[config.mk]
export PLATFORM = ihp-sg13g2
export DESIGN_NAME = frame_rd_ctrl_flat
export DESIGN_NICKNAME = d
export VERILOG_FILES = /design/src/rtl/frame_rd_ctrl_if.sv /design/src/rtl/frame_rd_ctrl.sv /design/src/flat_wrapper.sv
export SDC_FILE = /design/constraint.sdc
export NUM_CORES = 1
export LEC_CHECK = 0
export ABC_AREA = 1
export BUFFER_PORTS_ARGS = -buffer_cell sg13g2_buf_2
export CAP_MARGIN = 20
export CORE_AREA = 24 24 106 129
export CTS_CLUSTER_DIAMETER = 80
export DETAILED_ROUTE_END_ITERATION = 8
export DIE_AREA = 0 0 130 153
export PLACE_DENSITY = 0.73
export RECOVER_POWER = 100
export SLEW_MARGIN = 20
export SYNTH_ARGS = -nofsm -noshare
export SYNTH_HDL_FRONTEND = slang
export SYNTH_SLANG_ARGS = --single-unit
[constraint.sdc]
create_clock -name clock -period 2.1 [get_ports clock]
set_input_delay 0.63 -clock clock [delete_from_list [all_inputs] [get_ports clock]]
set_output_delay 0.63 -clock clock [all_outputs]
set_load 0.01 [all_outputs]
[src/rtl/frame_rd_ctrl_if.sv]
// Bundle between frame_rd_ctrl, the add_gen counter, the read memory and the downstream sink.
// master = controller side; slave = everything the controller talks to.
interface frame_rd_ctrl_if #(
   parameter int DATA_W = 8
);
   logic              start;
   logic              abort;
   logic              busy;
   logic              done;
   logic              cnt_rst_n;
   logic              cnt_en_n;
   logic [11:0]       addr_in;
   logic              tc_in;
   logic              mem_rd;
   logic [11:0]       mem_addr;
   logic [DATA_W-1:0] mem_data;
   logic [DATA_W-1:0] dout;
   logic              dout_valid;
   logic              dout_ready;

   modport master (
      input  start, abort, addr_in, tc_in, mem_data, dout_ready,
      output busy, done, cnt_rst_n, cnt_en_n, mem_rd, mem_addr, dout, dout_valid
   );

   modport slave (
      output start, abort, addr_in, tc_in, mem_data, dout_ready,
      input  busy, done, cnt_rst_n, cnt_en_n, mem_rd, mem_addr, dout, dout_valid
   );
endinterface

[src/rtl/frame_rd_ctrl.sv]
// Streams a 4096-word frame: one read per counter address, first word valid 4 cycles after start.
// Reads are credit-gated by FIFO occupancy plus the in-flight read, so dout_ready stalls never overflow.
module frame_rd_ctrl #(
   parameter int DATA_W     = 8,
   parameter int FIFO_DEPTH = 4
) (
   input logic             clock,
   input logic             reset,
   frame_rd_ctrl_if.master bus
);
   localparam int PW = $clog2(FIFO_DEPTH);
   localparam int CW = PW + 1;
   localparam logic [CW:0] DEPTH_L = (CW+1)'(FIFO_DEPTH);

   typedef enum logic [2:0] {IDLE, LOAD, RUN, DRAIN, FLUSH} state_t;

   state_t            state;
   state_t            state_nxt;
   logic              busy_q;
   logic              done_q;
   logic              done_nxt;
   logic              inflight;
   logic              issue;
   logic              cnt_clr;

   logic [DATA_W-1:0] fifo_mem [FIFO_DEPTH];
   logic [PW-1:0]     wr_ptr;
   logic [PW-1:0]     rd_ptr;
   logic [CW-1:0]     fifo_count;
   logic              fifo_empty;
   logic              push;
   logic              pop;
   logic [CW:0]       occupancy;
   logic              credit_ok;

   assign fifo_empty = (fifo_count == '0);
   assign push       = inflight;
   assign pop        = !fifo_empty && bus.dout_ready;
   // Same-cycle pops are deliberately not credited back.
   assign occupancy  = {1'b0, fifo_count} + {{CW{1'b0}}, inflight};
   assign credit_ok  = (occupancy < DEPTH_L);

   always_comb begin
      state_nxt = state;
      issue     = 1'b0;
      cnt_clr   = 1'b0;
      done_nxt  = 1'b0;
      case (state)
         IDLE: begin
            if (bus.start) state_nxt = LOAD;
         end
         LOAD: begin
            cnt_clr = 1'b1;
            state_nxt = bus.abort ? FLUSH : RUN;
         end
         RUN: begin
            if (bus.abort) begin
               state_nxt = FLUSH;
            end else if (credit_ok) begin
               issue = 1'b1;
               if (bus.tc_in) state_nxt = DRAIN;
            end
         end
         DRAIN: begin
            if (bus.abort) begin
               state_nxt = FLUSH;
            end else begin
               // done is registered, so it is armed by the pop that empties the FIFO.
               if (!inflight && fifo_count == CW'(1) && pop) done_nxt = 1'b1;
               if (!inflight && fifo_empty) state_nxt = IDLE;
            end
         end
         FLUSH: begin
            state_nxt = IDLE;
         end
         default: begin
            state_nxt = IDLE;
         end
      endcase
   end

   always_ff @(posedge clock or negedge reset) begin
      if (!reset) begin
         state    <= IDLE;
         busy_q   <= 1'b0;
         done_q   <= 1'b0;
         inflight <= 1'b0;
      end else begin
         state    <= state_nxt;
         busy_q   <= (state_nxt != IDLE);
         done_q   <= done_nxt;
         inflight <= issue;
      end
   end

   always_ff @(posedge clock or negedge reset) begin
      if (!reset) begin
         wr_ptr     <= '0;
         rd_ptr     <= '0;
         fifo_count <= '0;
         for (int i = 0; i < FIFO_DEPTH; i++) fifo_mem[i] <= '0;
      end else if (state == FLUSH) begin
         wr_ptr     <= '0;
         rd_ptr     <= '0;
         fifo_count <= '0;
      end else begin
         if (push) begin
            fifo_mem[wr_ptr] <= bus.mem_data;
            wr_ptr           <= wr_ptr + 1'b1;
         end
         if (pop) rd_ptr <= rd_ptr + 1'b1;
         case ({push, pop})
            2'b10:   fifo_count <= fifo_count + 1'b1;
            2'b01:   fifo_count <= fifo_count - 1'b1;
            default: fifo_count <= fifo_count;
         endcase
      end
   end

   assign bus.busy       = busy_q;
   assign bus.done       = done_q;
   assign bus.cnt_rst_n  = !cnt_clr;
   assign bus.cnt_en_n   = !issue;
   assign bus.mem_rd     = issue;
   assign bus.mem_addr   = bus.addr_in;
   assign bus.dout       = fifo_mem[rd_ptr];
   assign bus.dout_valid = !fifo_empty;
endmodule

[src/flat_wrapper.sv]
// flat-port wrapper written by rule: the top's interface ports become plain ports
module frame_rd_ctrl_flat 
#(
   parameter int DATA_W     = 8,
   parameter int FIFO_DEPTH = 4
)
  (clock, reset, bus_start, bus_abort, bus_addr_in, bus_tc_in, bus_mem_data, bus_dout_ready, bus_busy, bus_done, bus_cnt_rst_n, bus_cnt_en_n, bus_mem_rd, bus_mem_addr, bus_dout, bus_dout_valid);
  frame_rd_ctrl_if #(.DATA_W(DATA_W)) bus_i ();
  input logic clock;
  input logic reset;
  input wire logic [$bits(bus_i.start)-1:0] bus_start;
  input wire logic [$bits(bus_i.abort)-1:0] bus_abort;
  input wire logic [$bits(bus_i.addr_in)-1:0] bus_addr_in;
  input wire logic [$bits(bus_i.tc_in)-1:0] bus_tc_in;
  input wire logic [$bits(bus_i.mem_data)-1:0] bus_mem_data;
  input wire logic [$bits(bus_i.dout_ready)-1:0] bus_dout_ready;
  output wire logic [$bits(bus_i.busy)-1:0] bus_busy;
  output wire logic [$bits(bus_i.done)-1:0] bus_done;
  output wire logic [$bits(bus_i.cnt_rst_n)-1:0] bus_cnt_rst_n;
  output wire logic [$bits(bus_i.cnt_en_n)-1:0] bus_cnt_en_n;
  output wire logic [$bits(bus_i.mem_rd)-1:0] bus_mem_rd;
  output wire logic [$bits(bus_i.mem_addr)-1:0] bus_mem_addr;
  output wire logic [$bits(bus_i.dout)-1:0] bus_dout;
  output wire logic [$bits(bus_i.dout_valid)-1:0] bus_dout_valid;
  assign bus_i.start = bus_start;
  assign bus_i.abort = bus_abort;
  assign bus_i.addr_in = bus_addr_in;
  assign bus_i.tc_in = bus_tc_in;
  assign bus_i.mem_data = bus_mem_data;
  assign bus_i.dout_ready = bus_dout_ready;
  assign bus_busy = bus_i.busy;
  assign bus_done = bus_i.done;
  assign bus_cnt_rst_n = bus_i.cnt_rst_n;
  assign bus_cnt_en_n = bus_i.cnt_en_n;
  assign bus_mem_rd = bus_i.mem_rd;
  assign bus_mem_addr = bus_i.mem_addr;
  assign bus_dout = bus_i.dout;
  assign bus_dout_valid = bus_i.dout_valid;
  frame_rd_ctrl #(.DATA_W(DATA_W), .FIFO_DEPTH(FIFO_DEPTH)) u_core (.clock(clock), .reset(reset), .bus(bus_i));
endmodule
**Word-level counts from Yosys, hierarchy flattened**

Index checks and enable logic that the tools add are counted.

- Bits in registers: 45
- Input port bits: 26
- Output and inout bits: 26

- Add/sub/neg operators: 5
- Magnitude comparators: 4
- Equal/unequal tests: 7
- Mux-type cells: 27
- Bitwise logic cells: 3
- Reduce and logical (&&, ||, !) cells: 16

Operators with widths:

| kind | number |
|---|---|
| $bwmux 32 | 1 |
| $mux 3 | 8 |
| $mux 8 | 3 |
| $bmux 8 s2 | 1 |
| $demux 8 s2 | 1 |
| $pmux 3 s4 | 1 |
| $mux 2 | 4 |
| $mux 1 | 7 |
| $eq 3x1->1 const B | 2 |
| $eq 3x2->1 const B | 2 |
| $ge 3x3->1 const B | 2 |
| $logic_not 3->1 | 2 |
| $not 2->3 | 2 |
| $pmux 3 s2 | 1 |
| $reduce_bool 3->1 | 2 |
| $logic_and 1x1->1 | 5 |
| $add 2x1->2 const B | 2 |
| $add 3x1->4 | 1 |
| $logic_not 1->1 | 4 |
| $lt 4x3->1 const B | 1 |
| $reduce_bool 2->1 | 2 |
| $add 3x1->3 const B | 1 |
| $eq 3x3->1 const B | 1 |
| $lt 3x1->1 const B | 1 |
| 5 further kinds | 5 |

**Logic depth before layout (Yosys ltp)**

Gate-level depths: netlist (run 1).

- Word-level depth: 7
- Mapped depth: 9

**Worst setup path before layout (run 1)**

Ideal clock, no wire load.

- Path type: input to output
- Start: input port bus_abort
- End: output port bus_cnt_en_n
- Data arrival time: 1,040 ps
- Data required time: 1,470 ps
- Setup slack: 430 ps
- Stages: 4
- Buffers on the path: 0
- Cell sequence: nor3_1 > nand2_1 > nor2_1 > inv_1

- Word-level cells in the longest chain between the ends: 3

Ends and longest elaborated chain:

| what | RTL line | source |
|---|---|---|
| from (decl) | flat_wrapper.sv:12 | `input wire logic [$bits(bus_i.abort)-1:0] bus_abort;` |
| $mux 1 | frame_rd_ctrl.sv:57 | `if (bus.abort) begin` |
| $mux 1 | frame_rd_ctrl.sv:48 | `case (state)` |
| named net bus_mem_rd | flat_wrapper.sv:21 | `output wire logic [$bits(bus_i.mem_rd)-1:0] bus_mem_rd;` |
| $logic_not 1->1 | frame_rd_ctrl.sv:123 | `assign bus.cnt_en_n = !issue;` |
| to (decl) | flat_wrapper.sv:20 | `output wire logic [$bits(bus_i.cnt_en_n)-1:0] bus_cnt_en_n;` |

The timed path passes the listed nets, and every way through them passes these cells.

**Worst setup path in the final report (run 1)**

- Start: input port bus_abort
- End: output port bus_cnt_en_n

- Word-level cells in the longest chain between the ends: 3

Ends and longest elaborated chain:

| what | RTL line |
|---|---|
| $mux 1 | frame_rd_ctrl.sv:57 |
| $mux 1 | frame_rd_ctrl.sv:48 |
| $logic_not 1->1 | frame_rd_ctrl.sv:123 |

No other way between the ends.

==> results.cfg, run 1 <==
[global_routing]
grt_max_degree = 9
antenna_found_initial = 0
grt_first_pass_wirelength_um = 11300
track_usage_pct = 4.88
grt_pass1_vias = 1863
grt_overflow_total = 0

[detailed_routing]
via_count = 1784
viasPerCell = 6.07
drc = 0
first_pass_iters = 4
drt-initial-drc-count = 141
post_drt_wl_per_cell_um = 23.1
ant_nets = 0
totalWireLength_um = 6800

[synth]
synth_area_leaders = dfrbpq_1 54%, nand2_1 10%, o21ai_1 7.4%, a21oi_1 4.5%, nand3_1 3.3%
synth_cell_types = 23
synthCells = 259
ys_seq_area_share_pct = 54.2
yosys.area.top_type_share_pct = 54.2
ys_seq_elements = 45
synth_warnings = 1
syn_area_um2 = 4060
yosys.area.top_type = dfrbpq_1
synth_nets = 285
syn_avg_cell_area_um2 = 15.7
synth-main-ff-cell = dfrbpq_1

[run]
cap_violations = 0

[outcome]
outcome = complete, no violations

[sta]
final-max-slew-violation-count = 0
tns_ps = 0
clock.fmax_mhz = 554
relSlewSlack_pct = 90.0
clock_skew_ps = 3.51
drv_fanout = 0
rsz0062_at_grt = false
tightest_slew_ps = 251
finalCritPeriodShare_pct = 85.9
final_hold_viol_count = 0
min_period_ps = 1800
setup_viol = 0
holdWs_ps = 286

[clock_tree]
htree_num_levels = 3
clk_pin_slew_ps = 40
clk_path_buf_depth = 2
post-cts-setup-buffers = 0
ctsResizeCount = 0
cts_tree = done
clk-insertion-delay-late_ps = 230
cts_buffers = 9
cts.sinks = 45
post_cts_hold_buffer_count = 0
cts-root-buf = buf_4

[place]
hpwl_um = 5310
gp_congestion = 0.487
io_buffers = 27

[die]
rows = 27
tap_cells = 0
start_util_pct = 48.8
die_h_um = 153
core_um2 = 8330
die_x_um = 130
pin_count = 52
dieArea_um2 = 19900

[cells_and_area]
area_delta_synth_final_pct = 4.15
final_util_pct = 50.8
nNetsFinal = 319
drive_gt1_share_pct = 7.14
n_antenna_cell = 0

[critical_path]
crit_type = in2out
arrival_ps = 1170
end_kind = output port
crit_path_max_fanout = 3
cp.required_ps = 1470
worst_setup_path_start_kind = input port

[pwr]
powerDensity_nw_per_um2 = 647
total_power_mw = 2.74
ir_worst_vdd_v = 0.00353
p_leak_nw = 272

[worst_hold_path]
min_path_type = reg2reg
## worst paths after layout
check | start | to | slack, ps | depth (start not counted)
worst min-delay path | u_core.fifo_count[2] | u_core.bus.done | 290 | 1
worst max register to register | u_core.state[0] | u_core.fifo_mem[31] | 750 | 7
max in group asynchronous | reset | u_core.fifo_mem[2] | 890 | 3
worst max-delay path | bus_abort | bus_cnt_en_n | 300 | 6
worst min register to register | u_core.fifo_count[2] | u_core.bus.done | 290 | 1
min in group asynchronous | reset | u_core.wr_ptr[1] | 660 | 1
## report_power, final
group | internal, mW | switching (mW) | total [mW]
registers | 1.53 | 0.121 | 1.66
clock network | 0.162 | 0.178 | 0.340
logic | 0.281 | 0.464 | 0.745
total | 1.98 | 0.763 | 2.74
## synthesized netlist by cell type, types with 3 or more instances
cell	number
a22oi_1	8
nor3_1	6
nor2b_1	4
inv_1	23
o21ai_1	33
a21oi_1	20
dfrbpq_1	45
nand2_1	58
buf_1	14
nor2_2	3
nand3_1	15
buf_4	4
nor2_1	11
## cell type report
| class | instances | area [µm²] |
|---|---|---|
| fill | 505 | 4100 |
| clock inverter | 3 | 16.3 |
| sequential | 45 | 2200 |
| multi-input combinational | 165 | 1380 |
| timing repair buffer | 47 | 361 |
| inverter | 25 | 138 |
| clock buffer | 9 | 131 |
## registers in the layout (all words and copies together) (netlist names)
name,flops
u_core.bus.busy,1
u_core.bus.done,1
u_core.fifo_count,3
u_core.fifo_mem,32
u_core.inflight,1
u_core.rd_ptr,2
u_core.state,3
u_core.wr_ptr,2
## per-layer routing
metal | track usage, % | routed length, µm | share of wire [%] | up-vias
Metal1 | - | - | - | 941
Metal2 | 12.9 | 3740 | 55 | 814
Metal3 | 7.31 | 2920 | 43 | 29
Metal4 | 0.0229 | 135 | 2.0 | 0
Metal5 | 0 | 0 | 0 | -
## worst max-delay path, cell delays in order
cell     delay [ps]
buf_1            70
nor3_1          130
nand2_1          90
nor2_1          110
inv_1            60
buf_1            90
## cell families (layout without fill, tap and decap cells)
kind of cell / after synthesis / count (layout) / share of synthesized area, %
AND/OR/NAND/NOR: 103 / 103 / 20.2
AO/OA/AOI/OAI: 62 / 62 / 14.3
buffers and inverters: 49 / 84 / 11.3
flip-flops: 45 / 45 / 54.2
## metrics by stage
step | instances | worst slack, ps | cell area [µm²]
after floorplan | 259 | 430 | 4060
after global placement | 282 | 324 | 4140
after detailed placement | 282 | 307 | 4140
after CTS | 294 | 307 | 4290
after global routing | 294 | 189 | 4230
final | 294 | 296 | 4230
## placed cells by master (no fill, tap or decap)
master | netlist | final
a21o_1 | 1 | 1
a21oi_1 | 20 | 20
a22oi_1 | 8 | 8
and2_1 | 2 | 2
buf_1 | 14 | 36
buf_2 | 2 | 11
buf_4 | 4 | 9
dfrbpq_1 | 45 | 45
inv_1 | 23 | 27
inv_2 | 1 | 1
nand2_1 | 58 | 60
nand2b_1 | 1 | 1
nand3_1 | 15 | 15
nor2_1 | 11 | 14
nor2b_1 | 4 | 4
nor3_1 | 6 | 6
nor4_1 | 1 | 1
o21ai_1 | 33 | 33
Power figures use the tool's default switching activity.
==> run 2, diff against run 1 <==
--- a/config.mk
+++ b/config.mk
@@ -6,7 +6,7 @@
 export NUM_CORES = 1
 export LEC_CHECK = 0
 export ABC_AREA = 1
-export BUFFER_PORTS_ARGS = -buffer_cell sg13g2_buf_2
+export BUFFER_PORTS_ARGS = -buffer_cell sg13g2_buf_1
 export CAP_MARGIN = 20
 export CORE_AREA = 24 24 106 129
 export CTS_CLUSTER_DIAMETER = 80
==> results.cfg, run 2 (synthesis gave the netlist of run 1 again) <==
[pwr]
p_leak_nw = 272
p_comb_share_pct = 26.8
ir_worst_vdd_v = 0.00631
powerDensity_nw_per_um2 = 646
p_clk_share_pct = 12.6
power.internal_mw = 1.97
pwr-share-seq_pct = 60.6
total_power_mw = 2.73
p_sw_share_pct = 27.7
power.switching_mw = 0.758

[detailed_routing]
wl_metal3_um = 2910
drt-metal2-wl_um = 3700
first_pass_iters = 4
via_count = 1808
drc = 0
metal4_length_um = 138
totalWireLength_um = 6760
viasPerCell = 6.11
post_drt_wl_per_cell_um = 22.8
ant_nets = 0
drt-initial-drc-count = 184

[critical_path]
path_cells = buf_1 -> nor3_1 -> nand2_1 -> nor2_1 -> inv_1 -> buf_1
crit_path_max_fanout = 3
end_kind = output port
crit_top_cell = buf_1
critical-path-top-delay-family = simple AND/OR/NAND/NOR gates
cp.required_ps = 1470
path_buf_inv = 3
crit_type = in2out
worst_setup_path_start_kind = input port
cp_slowest_cell = nor3_1
slowest_delay_ps = 130
arrival_ps = 1190

[place]
hpwl_um = 5160
gp_congestion = 0.485
io_buffers = 27
placed_cells = 284
post_dp_cell_area_um2 = 4100

[global_routing]
grt_first_pass_wirelength_um = 10900
track_usage_pct = 4.79
grt_max_degree = 9
grt_pass1_vias = 1831
antenna_found_initial = 0
grt_overflow_total = 0

[cells_and_area]
largest_register_ffs = 32
layout_common_cells = 60 x nand2_1, 49 x buf_1, 45 x dfrbpq_1
final_util_pct = 50.8
nNetsFinal = 321
n_antenna_cell = 0
fillCellCount = 509
top_register = u_core.fifo_mem
final_common_cell = nand2_1
top_regs = u_core.fifo_mem (32), u_core.fifo_count (3), u_core.state (3)
final_cells = 296
area_delta_synth_final_pct = 4.02
drive_gt1_share_pct = 3.38
stdcell_area_um2 = 4230

[clock_tree]
cts-root-buf = buf_4
cts_tree = done
ctsResizeCount = 0
cts_buffers = 9
clk_pin_slew_ps = 50
cts.sinks = 45
post_cts_hold_buffer_count = 0
post-cts-setup-buffers = 0
clk_path_buf_depth = 2
htree_num_levels = 3
clk-insertion-delay-late_ps = 230

[sta]
min_period_ps = 1820
final-max-slew-violation-count = 0
setup_viol = 0
clock_skew_ps = 3.98
rsz0062_at_grt = false
clock.fmax_mhz = 551
tightest_slew_ps = 348
tns_ps = 0
drv_fanout = 0
finalCritPeriodShare_pct = 86.5
final_hold_viol_count = 0
relSlewSlack_pct = 86.1

[die]
start_util_pct = 48.8
die_x_um = 130
dieArea_um2 = 19900
rows = 27
core_um2 = 8330
die_h_um = 153
tap_cells = 0
pin_count = 52

[outcome]
outcome = complete, no violations

[worst_hold_path]
min_path_type = reg2reg

[run]
cap_violations = 0
run 2: cell types whose count changed in the layout (fill, tap and decap cells not counted), sizes merged:
| cell | change |
|---|---|
| buf | +2 |
run 2: metrics by stage:
stage | setup slack, ps | hold slack [ps]
after floorplan | 430 | 252
after global placement | 318 | 265
after detailed placement | 276 | 272
after CTS | 275 | 286
after global routing | 199 | 299
final | 284 | 287
run 2: worst paths after layout:
kind	start	end	slack, ps	cells past startpoint
min	u_core.fifo_count[2]	u_core.bus.done	290	1
max reg2reg	u_core.state[0]	u_core.fifo_mem[12]	650	7
min reg2reg	u_core.fifo_count[2]	u_core.bus.done	290	1
max	bus_abort	bus_cnt_en_n	280	6
max in group asynchronous	reset	u_core.fifo_mem[5]	920	3
min in group asynchronous	reset	u_core.bus.busy	650	1
run 2: cell type report:
cell class	instances	area [µm²]	share of cell area, %
Clock buffer	9	131	3.09
Multi-Input combinational cell	165	1380	32.7
Inverter	25	138	3.26
Timing Repair Buffer	49	356	8.41
Clock inverter	3	16.3	0.386
Sequential cell	45	2200	52.1
run 2: power by group through the flow:
stage / sequential [mW] / combinational [mW] / clock [mW]
6_report: 1.65 / 0.733 / 0.344
5_1_grt: 1.68 / 0.852 / 0.381
4_1_cts: 1.66 / 0.759 / 0.354
3_5_place_dp: 1.67 / 0.754 / 0
3_3_place_gp: 1.67 / 0.738 / 0
2_1_floorplan: 1.63 / 0.547 / 0
run 2: routing by layer:
metal   global-route usage (%)  share of wire [%]  vias up
Metal3                    7.12                 43       37
Metal4                  0.0229                2.0        2
Metal5                       0              0.074        -
Metal2                    12.7                 55      822
Metal1                       -                  -      947
==> run 3, diff against run 2 <==
--- a/config.mk
+++ b/config.mk
@@ -8,11 +8,11 @@
 export ABC_AREA = 1
 export BUFFER_PORTS_ARGS = -buffer_cell sg13g2_buf_1
 export CAP_MARGIN = 20
-export CORE_AREA = 24 24 106 129
+export CORE_AREA = 24 24 107 130
 export CTS_CLUSTER_DIAMETER = 80
 export DETAILED_ROUTE_END_ITERATION = 8
-export DIE_AREA = 0 0 130 153
-export PLACE_DENSITY = 0.73
+export DIE_AREA = 0 0 131 154
+export PLACE_DENSITY = 0.75
 export RECOVER_POWER = 100
 export SLEW_MARGIN = 20
 export SYNTH_ARGS = -nofsm -noshare
==> constraint.sdc (replaced) <==
create_clock -name clock -period 1.5 [get_ports clock]
set_input_delay 0.45 -clock clock [delete_from_list [all_inputs] [get_ports clock]]
set_output_delay 0.45 -clock clock [all_outputs]
set_load 0.01 [all_outputs]
==> results.cfg, run 3 (synthesis gave the netlist of run 1 again) <==
[cells_and_area]
nNetsFinal = 322
area_delta_synth_final_pct = 5.13
top_regs = u_core.fifo_mem (32), u_core.fifo_count (3), u_core.state (3)
largest_register_ffs = 32
top_register = u_core.fifo_mem
final_util_pct = 50.7
layout_common_cells = 60 x nand2_1, 45 x buf_1, 42 x dfrbpq_1
drive_gt1_share_pct = 7.74
final_cells = 297
final_common_cell = nand2_1
n_antenna_cell = 0
fillCellCount = 515

[die]
rows = 27
start_util_pct = 48.2
pin_count = 52
die_x_um = 131
tap_cells = 0
die_h_um = 154
core_um2 = 8430
dieArea_um2 = 20200

[clock_tree]
cts.sinks = 45
cts-root-buf = buf_4
clk_path_buf_depth = 2
cts_tree = done
htree_num_levels = 3
cts_buffers = 9
clk_pin_slew_ps = 50
clk-insertion-delay-late_ps = 230

[detailed_routing]
drt-metal2-wl_um = 3750
wl_metal3_um = 2670
viasPerCell = 5.94
post_drt_wl_per_cell_um = 22.0
metal4_length_um = 126
totalWireLength_um = 6540
via_count = 1765
drc = 0
first_pass_iters = 4
ant_nets = 0
drt-initial-drc-count = 103

[critical_path]
crit_top_cell = buf_1
path_cells = buf_1 -> nor3_2 -> nand2_1 -> nor2_2 -> inv_1 -> buf_1
path_buf_inv = 3
cp.required_ps = 1050
slowest_delay_ps = 110
critical-path-top-delay-family = simple AND/OR/NAND/NOR gates
cp_slowest_cell = nor3_2
arrival_ps = 970
crit_path_max_fanout = 3
worst_setup_path_start_kind = input port
crit_type = in2out
end_kind = output port

[pwr]
p_leak_nw = 274
total_power_mw = 3.87
powerDensity_nw_per_um2 = 905
ir_worst_vdd_v = 0.00802

[sta]
drv_fanout = 0
final-max-slew-violation-count = 0
finalCritPeriodShare_pct = 94.5
rsz0062_at_grt = false
relSlewSlack_pct = 89.7
final_hold_viol_count = 0
tightest_slew_ps = 258
setup_viol = 0
clock_skew_ps = 3.21
tns_ps = 0
holdWs_ps = 288
min_period_ps = 1420
clock.fmax_mhz = 706

[global_routing]
top_usage_layer = Metal2
metal3_usage_pct = 6.96
grt_pass1_vias = 1858
grt_max_degree = 9
track_usage_pct = 4.82
grt_use_metal4_pct = 0
metal2_usage_pct = 13.1
antenna_found_initial = 0
grt_overflow_total = 0
grt_first_pass_wirelength_um = 11000

[place]
placed_cells = 284
gp_congestion = 0.470
io_buffers = 27
hpwl_um = 5010

[worst_hold_path]
min_path_type = reg2reg

[run]
cap_violations = 0

[outcome]
outcome = complete, no violations
[run 3: stage by stage]
stage | setup WS, ps | area [µm²]
2_1_floorplan | 190 | 4060
3_3_place_gp | 88.2 | 4120
3_5_place_dp | 11.2 | 4120
4_1_cts | 2.62 | 4270
5_1_grt | 16.2 | 4270
6_report | 82.8 | 4270
[run 3: per-layer routing]
| metal | vias to the layer above | share of wire [%] |
|---|---|---|
| Metal1 | 950 | - |
| Metal2 | 783 | 57 |
| Metal3 | 32 | 41 |
| Metal4 | 0 | 1.9 |
| Metal5 | - | 0 |
[run 3: power by group]
| part | switching (mW) | total [mW] | internal, mW |
|---|---|---|---|
| sequential | 0.176 | 2.33 | 2.16 |
| combinational | 0.643 | 1.05 | 0.408 |
| clock | 0.256 | 0.483 | 0.226 |
[run 3: repair_timing]
action,CTS,global route
pin swaps,0,1
endpoints found under the setup margin,5,9
resized for setup,1,9
hold buffers,0,0
setup buffers,0,1
endpoints found under the hold margin,0,0
[run 3: final timing paths]
path,from,end,slack (ps),depth (start not counted)
max in group asynchronous,reset,u_core.fifo_mem[31],570,3
worst min-delay path,u_core.fifo_count[2],u_core.bus.done,290,1
worst max-delay path,bus_abort,bus_cnt_en_n,80,6
worst max register to register,u_core.state[0],u_core.fifo_mem[20],190,7
worst min register to register,u_core.fifo_count[2],u_core.bus.done,290,1
min in group asynchronous,reset,u_core.fifo_count[0],690,2
[run 3: layout make-up]
| cell class | count | area, µm² | area share [%] |
|---|---|---|---|
| Clock buffer | 9 | 131 | 3.06 |
| Clock inverter | 3 | 16.3 | 0.382 |
| Inverter | 25 | 151 | 3.52 |
| Multi-Input combinational cell | 165 | 1390 | 32.6 |
| Sequential cell | 45 | 2210 | 51.7 |
| Timing Repair Buffer | 50 | 372 | 8.70 |
